<file path="src/rtl/alu_main.sv">
// Registered 8-bit ALU with an OFF/IDLE/LOAD/EXEC sequencer.
// Optional feature: define ALU_MUL_EN to build the multiplier. Without it, MUL yields 0x00.
module alu_main (
    input  logic       clk,
    input  logic       rst,
    input  logic       on,
    input  logic [2:0] in_sel,
    input  logic [7:0] num1,
    input  logic [7:0] num2,
    input  logic [6:0] out_sel,
    output logic [7:0] out,
    output logic [1:0] currState,
    output logic [1:0] nextState
);

    localparam logic [1:0] ST_OFF  = 2'b00;
    localparam logic [1:0] ST_IDLE = 2'b01;
    localparam logic [1:0] ST_LOAD = 2'b10;
    localparam logic [1:0] ST_EXEC = 2'b11;

    logic [1:0] state_q, state_d;
    logic [7:0] a_q, a_d;
    logic [7:0] b_q, b_d;
    logic [7:0] r_q, r_d;
    logic       cmd_reset, cmd_load, cmd_persist;

    // Highest set bit of sel wins; no bit set gives zero.
    function automatic logic [7:0] alu_op(input logic [7:0] a, input logic [7:0] b,
                                          input logic [6:0] sel);
        logic [7:0] res;
        res = 8'h00;
        if (sel[6]) begin
            res = a + b;
        end else if (sel[5]) begin
            res = a - b;
        end else if (sel[4]) begin
`ifdef ALU_MUL_EN
            res = a * b;
`else
            res = 8'h00;
`endif
        end else if (sel[3]) begin
            res = (b == 8'h00) ? 8'hFF : a / b;
        end else if (sel[2]) begin
            res = a & b;
        end else if (sel[1]) begin
            res = a | b;
        end else if (sel[0]) begin
            res = a ^ b;
        end
        return res;
    endfunction

    always_comb begin
        cmd_reset   = in_sel[0];
        cmd_load    = ~in_sel[0] & in_sel[1];
        cmd_persist = ~in_sel[0] & ~in_sel[1] & (in_sel[2] | ~|in_sel);
    end

    always_comb begin
        state_d = state_q;
        if (!on) begin
            state_d = ST_OFF;
        end else begin
            case (state_q)
                ST_OFF:  state_d = ST_IDLE;
                ST_IDLE: begin
                    if (cmd_reset)        state_d = ST_IDLE;
                    else if (cmd_load)    state_d = ST_LOAD;
                    else if (cmd_persist) state_d = ST_IDLE;
                    else                  state_d = ST_IDLE;
                end
                ST_LOAD: state_d = cmd_reset ? ST_IDLE : ST_EXEC;
                default: state_d = ST_IDLE;
            endcase
        end
    end

    // Datapath: turning off only clears the result; operands survive.
    always_comb begin
        a_d = a_q;
        b_d = b_q;
        r_d = r_q;
        if (!on) begin
            r_d = 8'h00;
        end else if (state_q != ST_OFF && cmd_reset) begin
            a_d = 8'h00;
            b_d = 8'h00;
            r_d = 8'h00;
        end else if (state_q == ST_LOAD) begin
            a_d = num1;
            b_d = num2;
        end else if (state_q == ST_EXEC) begin
            r_d = alu_op(a_q, b_q, out_sel);
        end
    end

    always_ff @(posedge clk or negedge rst) begin
        if (!rst) begin
            state_q <= ST_OFF;
            a_q     <= 8'h00;
            b_q     <= 8'h00;
            r_q     <= 8'h00;
        end else begin
            state_q <= state_d;
            a_q     <= a_d;
            b_q     <= b_d;
            r_q     <= r_d;
        end
    end

    assign out       = r_q;
    assign currState = state_q;
    assign nextState = state_d;

endmodule

</file>
<file path="config.mk">
export PLATFORM = asap7
export DESIGN_NAME = alu_main
export DESIGN_NICKNAME = d
export VERILOG_FILES = /design/src/rtl/alu_main.sv
export SDC_FILE = /design/constraint.sdc
export NUM_CORES = 1
export LEC_CHECK = 0
export BUFFER_PORTS_ARGS = -buffer_cell BUFx4_ASAP7_75t_R
export CAP_MARGIN = 25
export CORE_MARGIN = 3
export CORE_UTILIZATION = 60
export CORNER = BC
export DETAILED_ROUTE_END_ITERATION = 7
export HOLD_SLACK_MARGIN = 8.0
export PLACE_DENSITY = 0.82
export SYNTH_ARGS = -nofsm -noshare
export SYNTH_HDL_FRONTEND = slang
export SYNTH_SLANG_ARGS = --single-unit
</file>
<file path="constraint.sdc">
# times in ps, capacitances in fF
create_clock -name clk -period 1620 [get_ports clk]
set_clock_uncertainty 20 [all_clocks]
set_input_delay 162 -clock clk [delete_from_list [all_inputs] [get_ports clk]]
set_output_delay 162 -clock clk [all_outputs]
set_load 1 [all_outputs]
</file>
# Word-level counts from Yosys, hierarchy flattened
# Index checks and enable logic that the tools add are counted.
# Widths: inputs -> output; s select.
# word_totals
regBits	26
input_bits	29
out_inout_bits	12
word_cells	44
# op_classes
addsub	2
n_div	1
eq_ne	5
muxes	21
bitwise_logic	5
n_reduce_logical	6
# ops
op	count
$mux 8	16
$add 8x8->8	1
$and 8x8->8	1
$div 8x8->8	1
$logic_not 8->1	1
$mux 2	4
$or 8x8->8	1
$sub 8x8->8	1
$xor 8x8->8	1
$eq 2x2->1 const B	2
$pmux 2 s2	1
$reduce_and 2->1	2
$reduce_bool 2->1	2
$ne 3x1->1 const B	1
$ne 3x3->1 const B	1
$eq 2x1->1 const B	1
$and 1x1->1	1
$logic_and 1x1->1	1
$not 1->1	1

# Longest topological paths before layout
# Gate-level depths: netlist of the first run.
# depth
ltp_word	12
mapped_depth	44
depth_no_buf	40

# Worst setup path before layout of the first run
# OpenSTA, ideal clock, no wires.
# synth_timing
path_type	flip-flop to flip-flop
startpoint	register b_q[3]
endpoint	register r_q[0] (netlist: out[0])
setup_time_ps	14.8
t_arrival_ps	954.4
required_time_ps	1585.2
setup_slack_ps	630.8
stages_incl_launch_ff	41
n_path_buf	3
period_less_slack_ps	989.2
path_cell_list	DFFASRHQNx1 -> AND5x2 -> OA211x2 -> AOI21x1 -> FAx1 -> BUFx3 -> NOR2x1 -> OAI21x1 -> OR4x1 -> AND2x2 -> INVx1 -> FAx1 -> BUFx2 -> INVx1 -> OR4x1 -> AND3x1 -> INVx1 -> FAx1 -> [... 5 more ...] -> INVx1 -> FAx1 -> OA211x2 -> AO21x1 -> AO211x2 -> MAJx2 -> BUFx6f -> AO221x2 -> OA211x2 -> OR5x1 -> OA211x2 -> OR4x2 -> AOI21x1 -> AND2x2 -> XNOR2x1 -> OA222x2 -> OA211x2 -> OA222x2
# synth_via
elab_chain_len	10
elab_cells_between_ends	11
cone_classes	div (1); mux (9); reduce/logical (1)
# synth_lines
element	line_no	text
start: declaration	23	logic [7:0] b_q, b_d;
start signal: assignment	102	b_q <= 8'h00;
start signal: assignment	107	b_q <= b_d;
$div 8x8->8 or $logic_not 8->1 (tied branches)	43	res = (b == 8'h00) ? 8'hFF : a / b;
$mux 8 *	43	
$mux 8 *	42	end else if (sel[3]) begin
$mux 8 *	36	end else if (sel[4]) begin
$mux 8 *	34	end else if (sel[5]) begin
$mux 8 *	32	if (sel[6]) begin
$mux 8 *	93	end else if (state_q == ST_EXEC) begin
$mux 8 *	90	end else if (state_q == ST_LOAD) begin
$mux 8 *	86	end else if (state_q != ST_OFF && cmd_reset) begin
$mux 8 *	84	if (!on) begin
end signal: assignment	108	r_q <= r_d;
end: declaration	24	logic [7:0] r_q, r_d;
# Mark *: on every way between the ends. The rest lies on a longest branch, timed or not. The select of a mux whose other input is x is not followed.
# A chain may end at the register's enable or synchronous reset.

# Worst setup path after layout of the first run
# Ends and elaborated chain as after synthesis.

==> results of run 1 <==
power breakdown:
part	total [mW]	leakage, nW	switching [mW]	internal (mW)
Clock	0.0108	0.179	0.00783	0.00293
Sequential	0.0309	2.74	0.0115	0.0194
Combinational	0.253	38.4	0.123	0.130
kinds of logic (layout without fill, tap and decap cells):
logic type | Yosys count | in the layout
adder cells (fa/ha/maj) | 23 | 23
flip-flops | 26 | 26
AND/OR/NAND/NOR | 182 | 182
AO/OA/AOI/OAI | 173 | 173
XOR/XNOR | 28 | 28
buffers and inverters | 98 | 102
other | 1 | 26
final cells by class:
type                    count  area (sq um)
multi-input cells         406         47.88
clock inverters             1       0.07290
flip-flops and latches     26         9.856
tie cells                  26         1.137
well taps                  74         2.158
clock buffers               3        0.2187
inverters                  58         2.610
repair buffers             40         4.068
fillers                   602         35.58
layout by cell type (no fill, tap or decap), types with 5 or more instances in the layout:
| master | netlist | routed |
|---|---|---|
| OA21x2 | 21 | 21 |
| AOI21x1 | 9 | 9 |
| DFFASRHQNx1 | 26 | 26 |
| NOR2x1 | 12 | 12 |
| TIEHIx1 | 1 | 26 |
| OR4x1 | 8 | 8 |
| AO31x2 | 6 | 6 |
| AND3x1 | 44 | 44 |
| OR3x4 | 6 | 6 |
| AO221x1 | 9 | 9 |
| FAx1 | 16 | 16 |
| AO221x2 | 5 | 5 |
| AO211x2 | 5 | 5 |
| OA211x2 | 24 | 24 |
| INVx2 | 5 | 5 |
| INVx1 | 53 | 53 |
| BUFx4 | 1 | 39 |
| AO32x1 | 10 | 10 |
| OR2x2 | 16 | 16 |
| AOI221x1 | 7 | 7 |
| OAI21x1 | 14 | 14 |
| OR3x1 | 17 | 17 |
| NAND2x1 | 28 | 28 |
| AO21x1 | 45 | 45 |
| AND2x2 | 27 | 27 |
| XOR2x2 | 9 | 9 |
| AND4x1 | 6 | 6 |
| MAJx2 | 7 | 7 |
| XNOR2x2 | 16 | 16 |
stage by stage:
stage | power [mW] | setup slack, ps | instances
2_1_floorplan | 0.2749 | 630.8 | 556
3_3_place_gp | 0.2786 | 488.6 | 630
3_5_place_dp | 0.2817 | 474.8 | 630
4_1_cts | 0.2925 | 467.3 | 634
5_1_grt | 0.3043 | 422.0 | 634
6_report | 0.2950 | 457.3 | 634
sequential cells by signal, indices dropped and copies added, names as in the netlist:
register and cells:
a_q 8, b_q 8, currState 2, out 8
final timing paths:
kind                       slack [ps]     end    from
max                               457  out[0]  b_q[3]
min                                27  out[5]  out[5]
max reg2reg                       457  out[0]  b_q[3]
min reg2reg                        27  out[5]  out[5]
max in group asynchronous        1456  b_q[4]     rst
min in group asynchronous         102  b_q[7]     rst
critical path: cells and delay by family, from the launching register on:
family / cells / cell delay [ps]
flops: 1 / 110
simple gates: 8 / 222
buf+inv: 6 / 98
compound gates: 14 / 340
xor+xnor: 4 / 85
fa+ha+maj: 8 / 257
metal layers:
layer,wire [um],track usage (%),vias to the layer above,share of wire [%]
M3,769,13.60,425,50
M7,0,0,-,0
M1,-,-,1910,-
M6,0,0,0,0
M4,203,1.729,50,13
M5,61,1.473,0,3.9
M2,510,14.85,2936,33
==> metrics.cfg, run 1 <==
[sta]
setup_tns_ps = 0
rsz0062_at_grt = no
setup_violations = 0
hold_ws_ps = 26.99
timing.final.crit_share_pct = 71.77
finalCriticalPeriod_ps = 1163
tightest_slew_ps = 180.6
hold_viol = 0
drv_slew = 0
timing.slew.headroom_pct = 43.57
fmax_mhz = 860.1

[yosys]
synthTopCellsByCount = INVx1, AO21x1, AND3x1
ys_types = 52
yosysTopAreaCellShare_pct = 15.08
synth_top_flop_cell = DFFASRHQNx1
synth_cells = 531
yosysMostFrequentCell = INVx1
yosysTopAreaCell = DFFASRHQNx1
synth-compound-area-share_pct = 33.33
ys_warn_count = 1
synth.yosys.seq_area_share_pct = 15.08
synth-xor-area-share_pct = 6.939
syn_area_sq_um = 65.35
synthTopCellsByArea = DFFASRHQNx1, AO21x1, AND3x1
synthSimpleGateAreaFrac_pct = 26.60
synth_comb_area_leader = compound AO/OA/AOI/OAI gates
avgSynthCellArea_sq_um = 0.1231
ys_ff_latch = 26
async_flop_share_pct = 100.0
synthAdderAreaFrac_pct = 6.403

[routing]
wire_per_inst_um = 2.437
route.detailed.drc = 0
vias = 5321
routed_wl_mm = 1.545
via_per_inst = 8.393
drt_first_pass_iters = 4
drt_first_iter_violations = 178
antenna_left = 0

[clocking]
insertion_delay_ps = 39
cts_sinks = 26
h-tree-depth = 1
clockBufferDepth = 2
cts_setup_buffers = 0
cts_tree = built
path_clk_slew_ps = 34
cts_resized = 0
cts_root_buf = BUFx2
holdBufCountCts = 0
numCtsBuffers = 3

[job]
maxCapViolations = 0

[placed_design]
hpwlAfterDp_mm = 1.182
placed_cell_area_sq_um = 67.71
place.gp.congestion = 0.5859
io_buffers = 39

[critical_path]
required_ps = 1627
endpoint_kind = register
startpoint_type = register
crit_type = reg -> reg
cp.arrival_ps = 1169
crit_path_max_incr_delay_ps = 110
crit_fanout = 25
crit_top_cell = INVx1
slowest_stage = DFFASRHQNx1
reg2reg_depth = 40

[power_and_ir_drop]
p_leak_nw = 41.34
worst_ir_drop_vdd_mv = 2.227
p_per_area_nw_per_um2 = 4339

[outcome]
status = finished, final reports clean

[floorplan]
io_pins = 41
die_h_um = 16.44
dieWidth_um = 16.44
coreArea_sq_um = 103.6
placementRows = 37
dieArea_sq_um = 270.1
initial_core_util_pct = 63.09

[cells_and_area]
layout.nets = 606
diodes = 0
utilization_pct = 65.65
areaGrowthSynthToFinish_pct = 4.060
design_area_sq_um = 68.00
drive_gt1_share_pct = 37.50

[global_routing]
first_global_vias = 4665
grt_usage_pct = 6.582
grt_pass1_wl_mm = 2.371
grt_max_degree = 39
overflow = 0

[hold_path]
hold_depth = 2
hold_path_class = reg -> reg

No activity file was read; power rests on OpenSTA's default activity.
==> inputs of run 2 (changes only) <==
==> constraint.sdc (replaced) <==
# times in ps, capacitances in fF
create_clock -name clk -period 1140 [get_ports clk]
set_clock_uncertainty 20 [all_clocks]
set_input_delay 114 -clock clk [delete_from_list [all_inputs] [get_ports clk]]
set_output_delay 114 -clock clk [all_outputs]
set_load 1 [all_outputs]
==> run 2 against run 1 <==
Net effect:
- register-to-register slack got worse by 370 ps
- global-route usage rose by 0.078 points
- first-iteration DRC count rose by 7.3%
- core utilization rose by 0.68 points
- largest power group unchanged
==> metrics.cfg, run 2 (synthesis results as in run 1) <==
[sta]
hold_viol = 0  ; unchanged
drv_slew = 0  ; unchanged
setup_tns_ps = 0  ; unchanged
finalCriticalPeriod_ps = 1058  ; -105.0 ps
timing.final.crit_share_pct = 92.78  ; +21 points
setup_violations = 0  ; unchanged
rsz0062_at_grt = no
tightest_slew_ps = 115.7  ; -64.85 ps
hold_ws_ps = 26.88  ; -0.1086 ps
timing.slew.headroom_pct = 63.83  ; +20 points
fmax_mhz = 945.5  ; +9.9%

[critical_path]
required_ps = 1147  ; -480 ps
cp.arrival_ps = 1064  ; -105 ps
crit_path_max_incr_delay_ps = 55  ; -55 ps
reg2reg_depth = 38  ; -5.0%
slowest_stage = FAx1
startpoint_type = register
endpoint_kind = register
crit_type = reg -> reg
crit_fanout = 11  ; -56%

[routing]
routed-wl-m3_um = 790  ; +2.7%
drt_first_pass_iters = 4  ; unchanged
routed_wl_mm = 1.560  ; +0.97%
m2_length_um = 505  ; -0.98%
route.detailed.drc = 0  ; unchanged
m4_length_um = 207  ; +2.0%
vias = 5281  ; -0.75%
drt_first_iter_violations = 191  ; +7.3%
wire_per_inst_um = 2.430  ; -0.29%
antenna_left = 0  ; unchanged
via_per_inst = 8.226  ; -2.0%

[cells_and_area]
diodes = 0  ; unchanged
areaGrowthSynthToFinish_pct = 5.131
layout.nets = 614  ; +1.3%
mostFrequentLayoutCell = INVx1
layout_common_cells = INVx1, AO21x1, AND3x1, BUFx4, NAND2x1
drive_gt1_share_pct = 38.38  ; +0.88 points

[floorplan]
io_pins = 41  ; unchanged
dieWidth_um = 16.44  ; unchanged
coreArea_sq_um = 103.6  ; unchanged
dieArea_sq_um = 270.1  ; unchanged
placementRows = 37  ; unchanged
die_h_um = 16.44  ; unchanged
initial_core_util_pct = 63.09  ; unchanged

[clocking]
cts_setup_buffers = 0  ; unchanged
cts_tree = built
cts_resized = 0  ; unchanged
h-tree-depth = 1  ; unchanged
numCtsBuffers = 3  ; unchanged
cts_sinks = 26  ; unchanged
clockBufferDepth = 2  ; unchanged
path_clk_slew_ps = 34  ; about the same
holdBufCountCts = 0  ; unchanged
cts_root_buf = BUFx2
insertion_delay_ps = 39  ; about the same

[global_routing]
first_global_vias = 4790  ; +2.7%
grt_pass1_wl_mm = 2.401  ; +1.3%
overflow = 0  ; unchanged
grt_max_degree = 39  ; unchanged
grt_usage_pct = 6.660  ; +0.078 points

[power_and_ir_drop]
p_leak_nw = 42.18  ; +2.0%
worst_ir_drop_vdd_mv = 3.734  ; +68%
p_per_area_nw_per_um2 = 6113  ; +41%

[hold_path]
hold_depth = 2  ; unchanged
hold_path_class = reg -> reg

[placed_design]
place.gp.congestion = 0.5869  ; +0.17%
io_buffers = 39  ; unchanged
hpwlAfterDp_mm = 1.201  ; +1.6%

[outcome]
status = finished, final reports clean

[job]
maxCapViolations = 0  ; unchanged

run 2: where the power goes:
| group | leakage (nW) | switching (mW) | internal (mW) |
|---|---|---|---|
| Sequential | 2.74 | 0.00686 | 0.0275 |
| Clock | 0.179 | 0.0112 | 0.00417 |
| Combinational | 39.3 | 0.185 | 0.186 |
run 2: area by class of cell:
class / count / area (sq um)
clock buffers: 3 / 0.2187
clock inverters: 1 / 0.07290
fillers: 559 / 34.88
inverters: 58 / 2.610
multi-input cells: 406 / 47.88
flip-flops and latches: 26 / 9.856
well taps: 74 / 2.158
tie cells: 26 / 1.137
repair buffers: 48 / 4.768
run 2: worst paths after layout:
path | startpoint | slack [ps] | endpoint
setup / recovery | b_q[3] | 82 | out[0]
hold / removal | out[5] | 27 | out[5]
setup reg to reg | b_q[3] | 82 | out[0]
hold reg to reg | out[5] | 27 | out[5]
max in group asynchronous | rst | 1026 | currState[0]
min in group asynchronous | rst | 55 | a_q[1]
run 2: metal layers:
metal | vias to the layer above | track usage [%] | part of all wire, %
M6 | 0 | 0 | 0
M4 | 47 | 2.154 | 13
M5 | 0 | 1.473 | 3.6
M2 | 2897 | 14.22 | 32
M1 | 1927 | - | -
M7 | - | 0 | 0
M3 | 410 | 14.16 | 51
run 2: critical path, delay by kind of cell, from the launching register on:
kind	cells	cell delay [ps]
AO/OA/AOI/OAI	18	411
flip-flops	1	49
XOR/XNOR	1	28
AND/OR/NAND/NOR	9	240
adder cells (fa/ha/maj)	5	197
buffers and inverters	5	88
run 2: through the flow:
step / setup slack, ps / instances / util, % / total power [mW] / cell area [sq um]
CTS: 90.50 / 642 / 66.33 / 0.4169 / 68.70
detailed placement: 96.55 / 638 / 66.05 / 0.4014 / 68.41
global route: 52.89 / 642 / 66.33 / 0.4333 / 68.70
floorplan: 150.8 / 556 / - / 0.3906 / 66.44
global placement: 105.8 / 638 / 66.05 / 0.3975 / 68.41
finish: 82.31 / 642 / 66.33 / 0.4200 / 68.70
==> inputs of run 3 (changes only) <==
--- a/config.mk
+++ b/config.mk
@@ -13,6 +13,7 @@
 export DETAILED_ROUTE_END_ITERATION = 7
 export HOLD_SLACK_MARGIN = 8.0
 export PLACE_DENSITY = 0.82
+export REMOVE_ABC_BUFFERS = 1
 export SYNTH_ARGS = -nofsm -noshare
 export SYNTH_HDL_FRONTEND = slang
 export SYNTH_SLANG_ARGS = --single-unit
==> run 3 against run 2 <==
Net effect:
- power rose by 0.41%
- final cell count fell by 0.16%
- sequential power rose by 2%
- combinational power barely moved
- die area did not move
- clock-buffer cell count did not move
- critical path depth did not move
- global-route usage rose by 0.079 points
- sequential share of layout area barely moved
- via count rose by 0.11%
- flip-flop and latch count did not move
- critical endpoint unchanged
- largest power group unchanged
==> metrics.cfg, run 3 (synthesis results as in run 1) <==
[hold_path]
hold_depth = 2  ; unchanged
hold_path_class = reg -> reg
min-delay-start = out[7]
min_to = out[7]

[clocking]
cts_sinks = 26  ; unchanged
clockBufferDepth = 2  ; unchanged
h-tree-depth = 1  ; unchanged
cts_tree = built
numCtsBuffers = 3  ; unchanged
cts_root_buf = BUFx2
cts_setup_buffers = 0  ; unchanged
path_clk_slew_ps = 36  ; +2 ps
cts_resized = 0  ; unchanged
insertion_delay_ps = 40  ; about the same
holdBufCountCts = 0  ; unchanged

[routing]
m2_length_um = 478  ; -5.3%
route.detailed.drc = 0  ; unchanged
drt_first_iter_violations = 188  ; -1.6%
vias = 5287  ; +0.11%
routed_wl_mm = 1.559  ; about the same
drt_first_pass_iters = 4  ; unchanged
wire_per_inst_um = 2.432  ; about the same
m4_length_um = 242  ; +17%
routed-wl-m3_um = 773  ; -2.2%
dr.max_layer_used = M5
via_per_inst = 8.248  ; +0.27%
antenna_left = 0  ; unchanged

[power_and_ir_drop]
pwr-share-seq_pct = 8.3  ; about the same
p_per_area_nw_per_um2 = 6147  ; +0.54%
total_power_uw = 421.7  ; +0.41%
power.share.clock_pct = 3.7  ; about the same
switching_share_pct = 48.51  ; +0.25 points
intPower_uw = 217.1  ; about the same
p_leak_nw = 42.08  ; -0.25%
worst_ir_drop_vdd_mv = 3.603  ; -3.5%
combPwrFrac_pct = 88.0  ; -0.2 points
switching_power_uw = 204.6  ; +0.93%

[sta]
finalCriticalPeriod_ps = 1084  ; +26.49 ps
drv_slew = 0  ; unchanged
tightest_slew_ps = 105.4  ; -10.35 ps
rsz0062_at_grt = no
setup_tns_ps = 0  ; unchanged
setup_ws_ps = 55.82  ; -26.49 ps
setup_violations = 0  ; unchanged
timing.slew.headroom_pct = 67.07  ; +3.2 points
fmax_mhz = 922.4  ; -2.4%
hold_ws_ps = 26.83  ; -0.05310 ps
timing.final.crit_share_pct = 95.10  ; +2.3 points
hold_viol = 0  ; unchanged

[critical_path]
crit_type = reg -> reg
regToRegSetupSlack_ps = 56  ; -26 ps
endpoint_kind = register
slowest_stage = DFFASRHQNx1
startpoint_type = register
required_ps = 1148  ; about the same
reg2reg_depth = 38  ; unchanged
cp.arrival_ps = 1092  ; +27 ps
r2r_start = a_q[7]
rr_endpoint = out[0]
crit_fanout = 11  ; unchanged
crit_path_max_incr_delay_ps = 75  ; +20 ps

[placed_design]
dp_slack_ps = 76.84  ; -19.70 ps
place.gp.congestion = 0.5999  ; +2.2%
hpwlAfterDp_mm = 1.216  ; +1.3%
io_buffers = 39  ; unchanged

[floorplan]
initial_core_util_pct = 63.09  ; unchanged
placementRows = 37  ; unchanged
coreArea_sq_um = 103.6  ; unchanged
io_pins = 41  ; unchanged
dieWidth_um = 16.44  ; unchanged
die_h_um = 16.44  ; unchanged
dieArea_sq_um = 270.1  ; unchanged

[cells_and_area]
layout_common_cells = INVx1, AO21x1, AND3x1, BUFx4, NAND2x1
drive_gt1_share_pct = 38.27  ; -0.11 points
layout.nets = 613  ; -0.16%
areaGrowthSynthToFinish_pct = 4.997
diodes = 0  ; unchanged
fill_cells = 554  ; -0.89%
mostFrequentLayoutCell = INVx1

[global_routing]
grt_pass1_wl_mm = 2.420  ; +0.79%
grt_max_degree = 39  ; unchanged
overflow = 0  ; unchanged
grt_usage_pct = 6.739  ; +0.079 points
first_global_vias = 4717  ; -1.5%

[outcome]
status = finished, final reports clean

[job]
maxCapViolations = 0  ; unchanged

[run 3: cell types whose count changed in the layout (fill, tap and decap cells not counted), sizes merged]
cell  delta
BUF      -1
[run 3: power groups by stage]
stage,Clock [mW],Combinational [mW],Sequential [mW]
finish,0.0158,0.371,0.0349
global route,0.0167,0.384,0.0352
CTS,0.0155,0.369,0.0348
detailed placement,0,0.368,0.0356
global placement,0,0.362,0.0355
floorplan,0,0.321,0.0438
[run 3: through the flow]
step	cell area [sq um]	util, %	cells
2_1_floorplan	61.48	-	516
3_3_place_gp	68.32	65.96	637
3_5_place_dp	68.32	65.96	637
4_1_cts	68.61	66.24	641
5_1_grt	68.61	66.24	641
6_report	68.61	66.24	641
[run 3: worst max path at each step]
| stage | startpoint | slack (ps) | endpoint |
|---|---|---|---|
| finish | a_q[7] | 56 | out[0] |
| global route | a_q[7] | 31 | out[0] |
| CTS | a_q[7] | 71 | out[0] |
| detailed placement | a_q[7] | 77 | out[0] |
| global placement | a_q[7] | 86 | out[0] |
| floorplan | b_q[2] | 73 | out[0] |
[run 3: worst max-delay path: cells and delay by family, from the launching register on]
kind / cells / cell delay (ps)
AO/OA/AOI/OAI: 17 / 401
XOR/XNOR: 2 / 45
adder cells (fa/ha/maj): 5 / 197
buffers and inverters: 6 / 120
flip-flops: 1 / 75
AND/OR/NAND/NOR: 8 / 201
[run 3: layer usage]
metal	up-vias	GRT usage [%]
M7	-	0
M6	0	0
M5	0	1.637
M4	46	2.110
M3	460	14.09
M2	2856	14.60
M1	1925	-
[run 3: final cells by class]
class                           instances  area (sq um)  area share, %
Timing Repair Buffer                   47         4.680          6.821
Clock buffer                            3        0.2187         0.3187
Sequential cell                        26         9.856          14.36
Multi-Input combinational cell        406         47.88          69.78
Tap cell                               74         2.158          3.145
Clock inverter                          1       0.07290         0.1062
Inverter                               58         2.610          3.804
Tie cell                               26         1.137          1.657
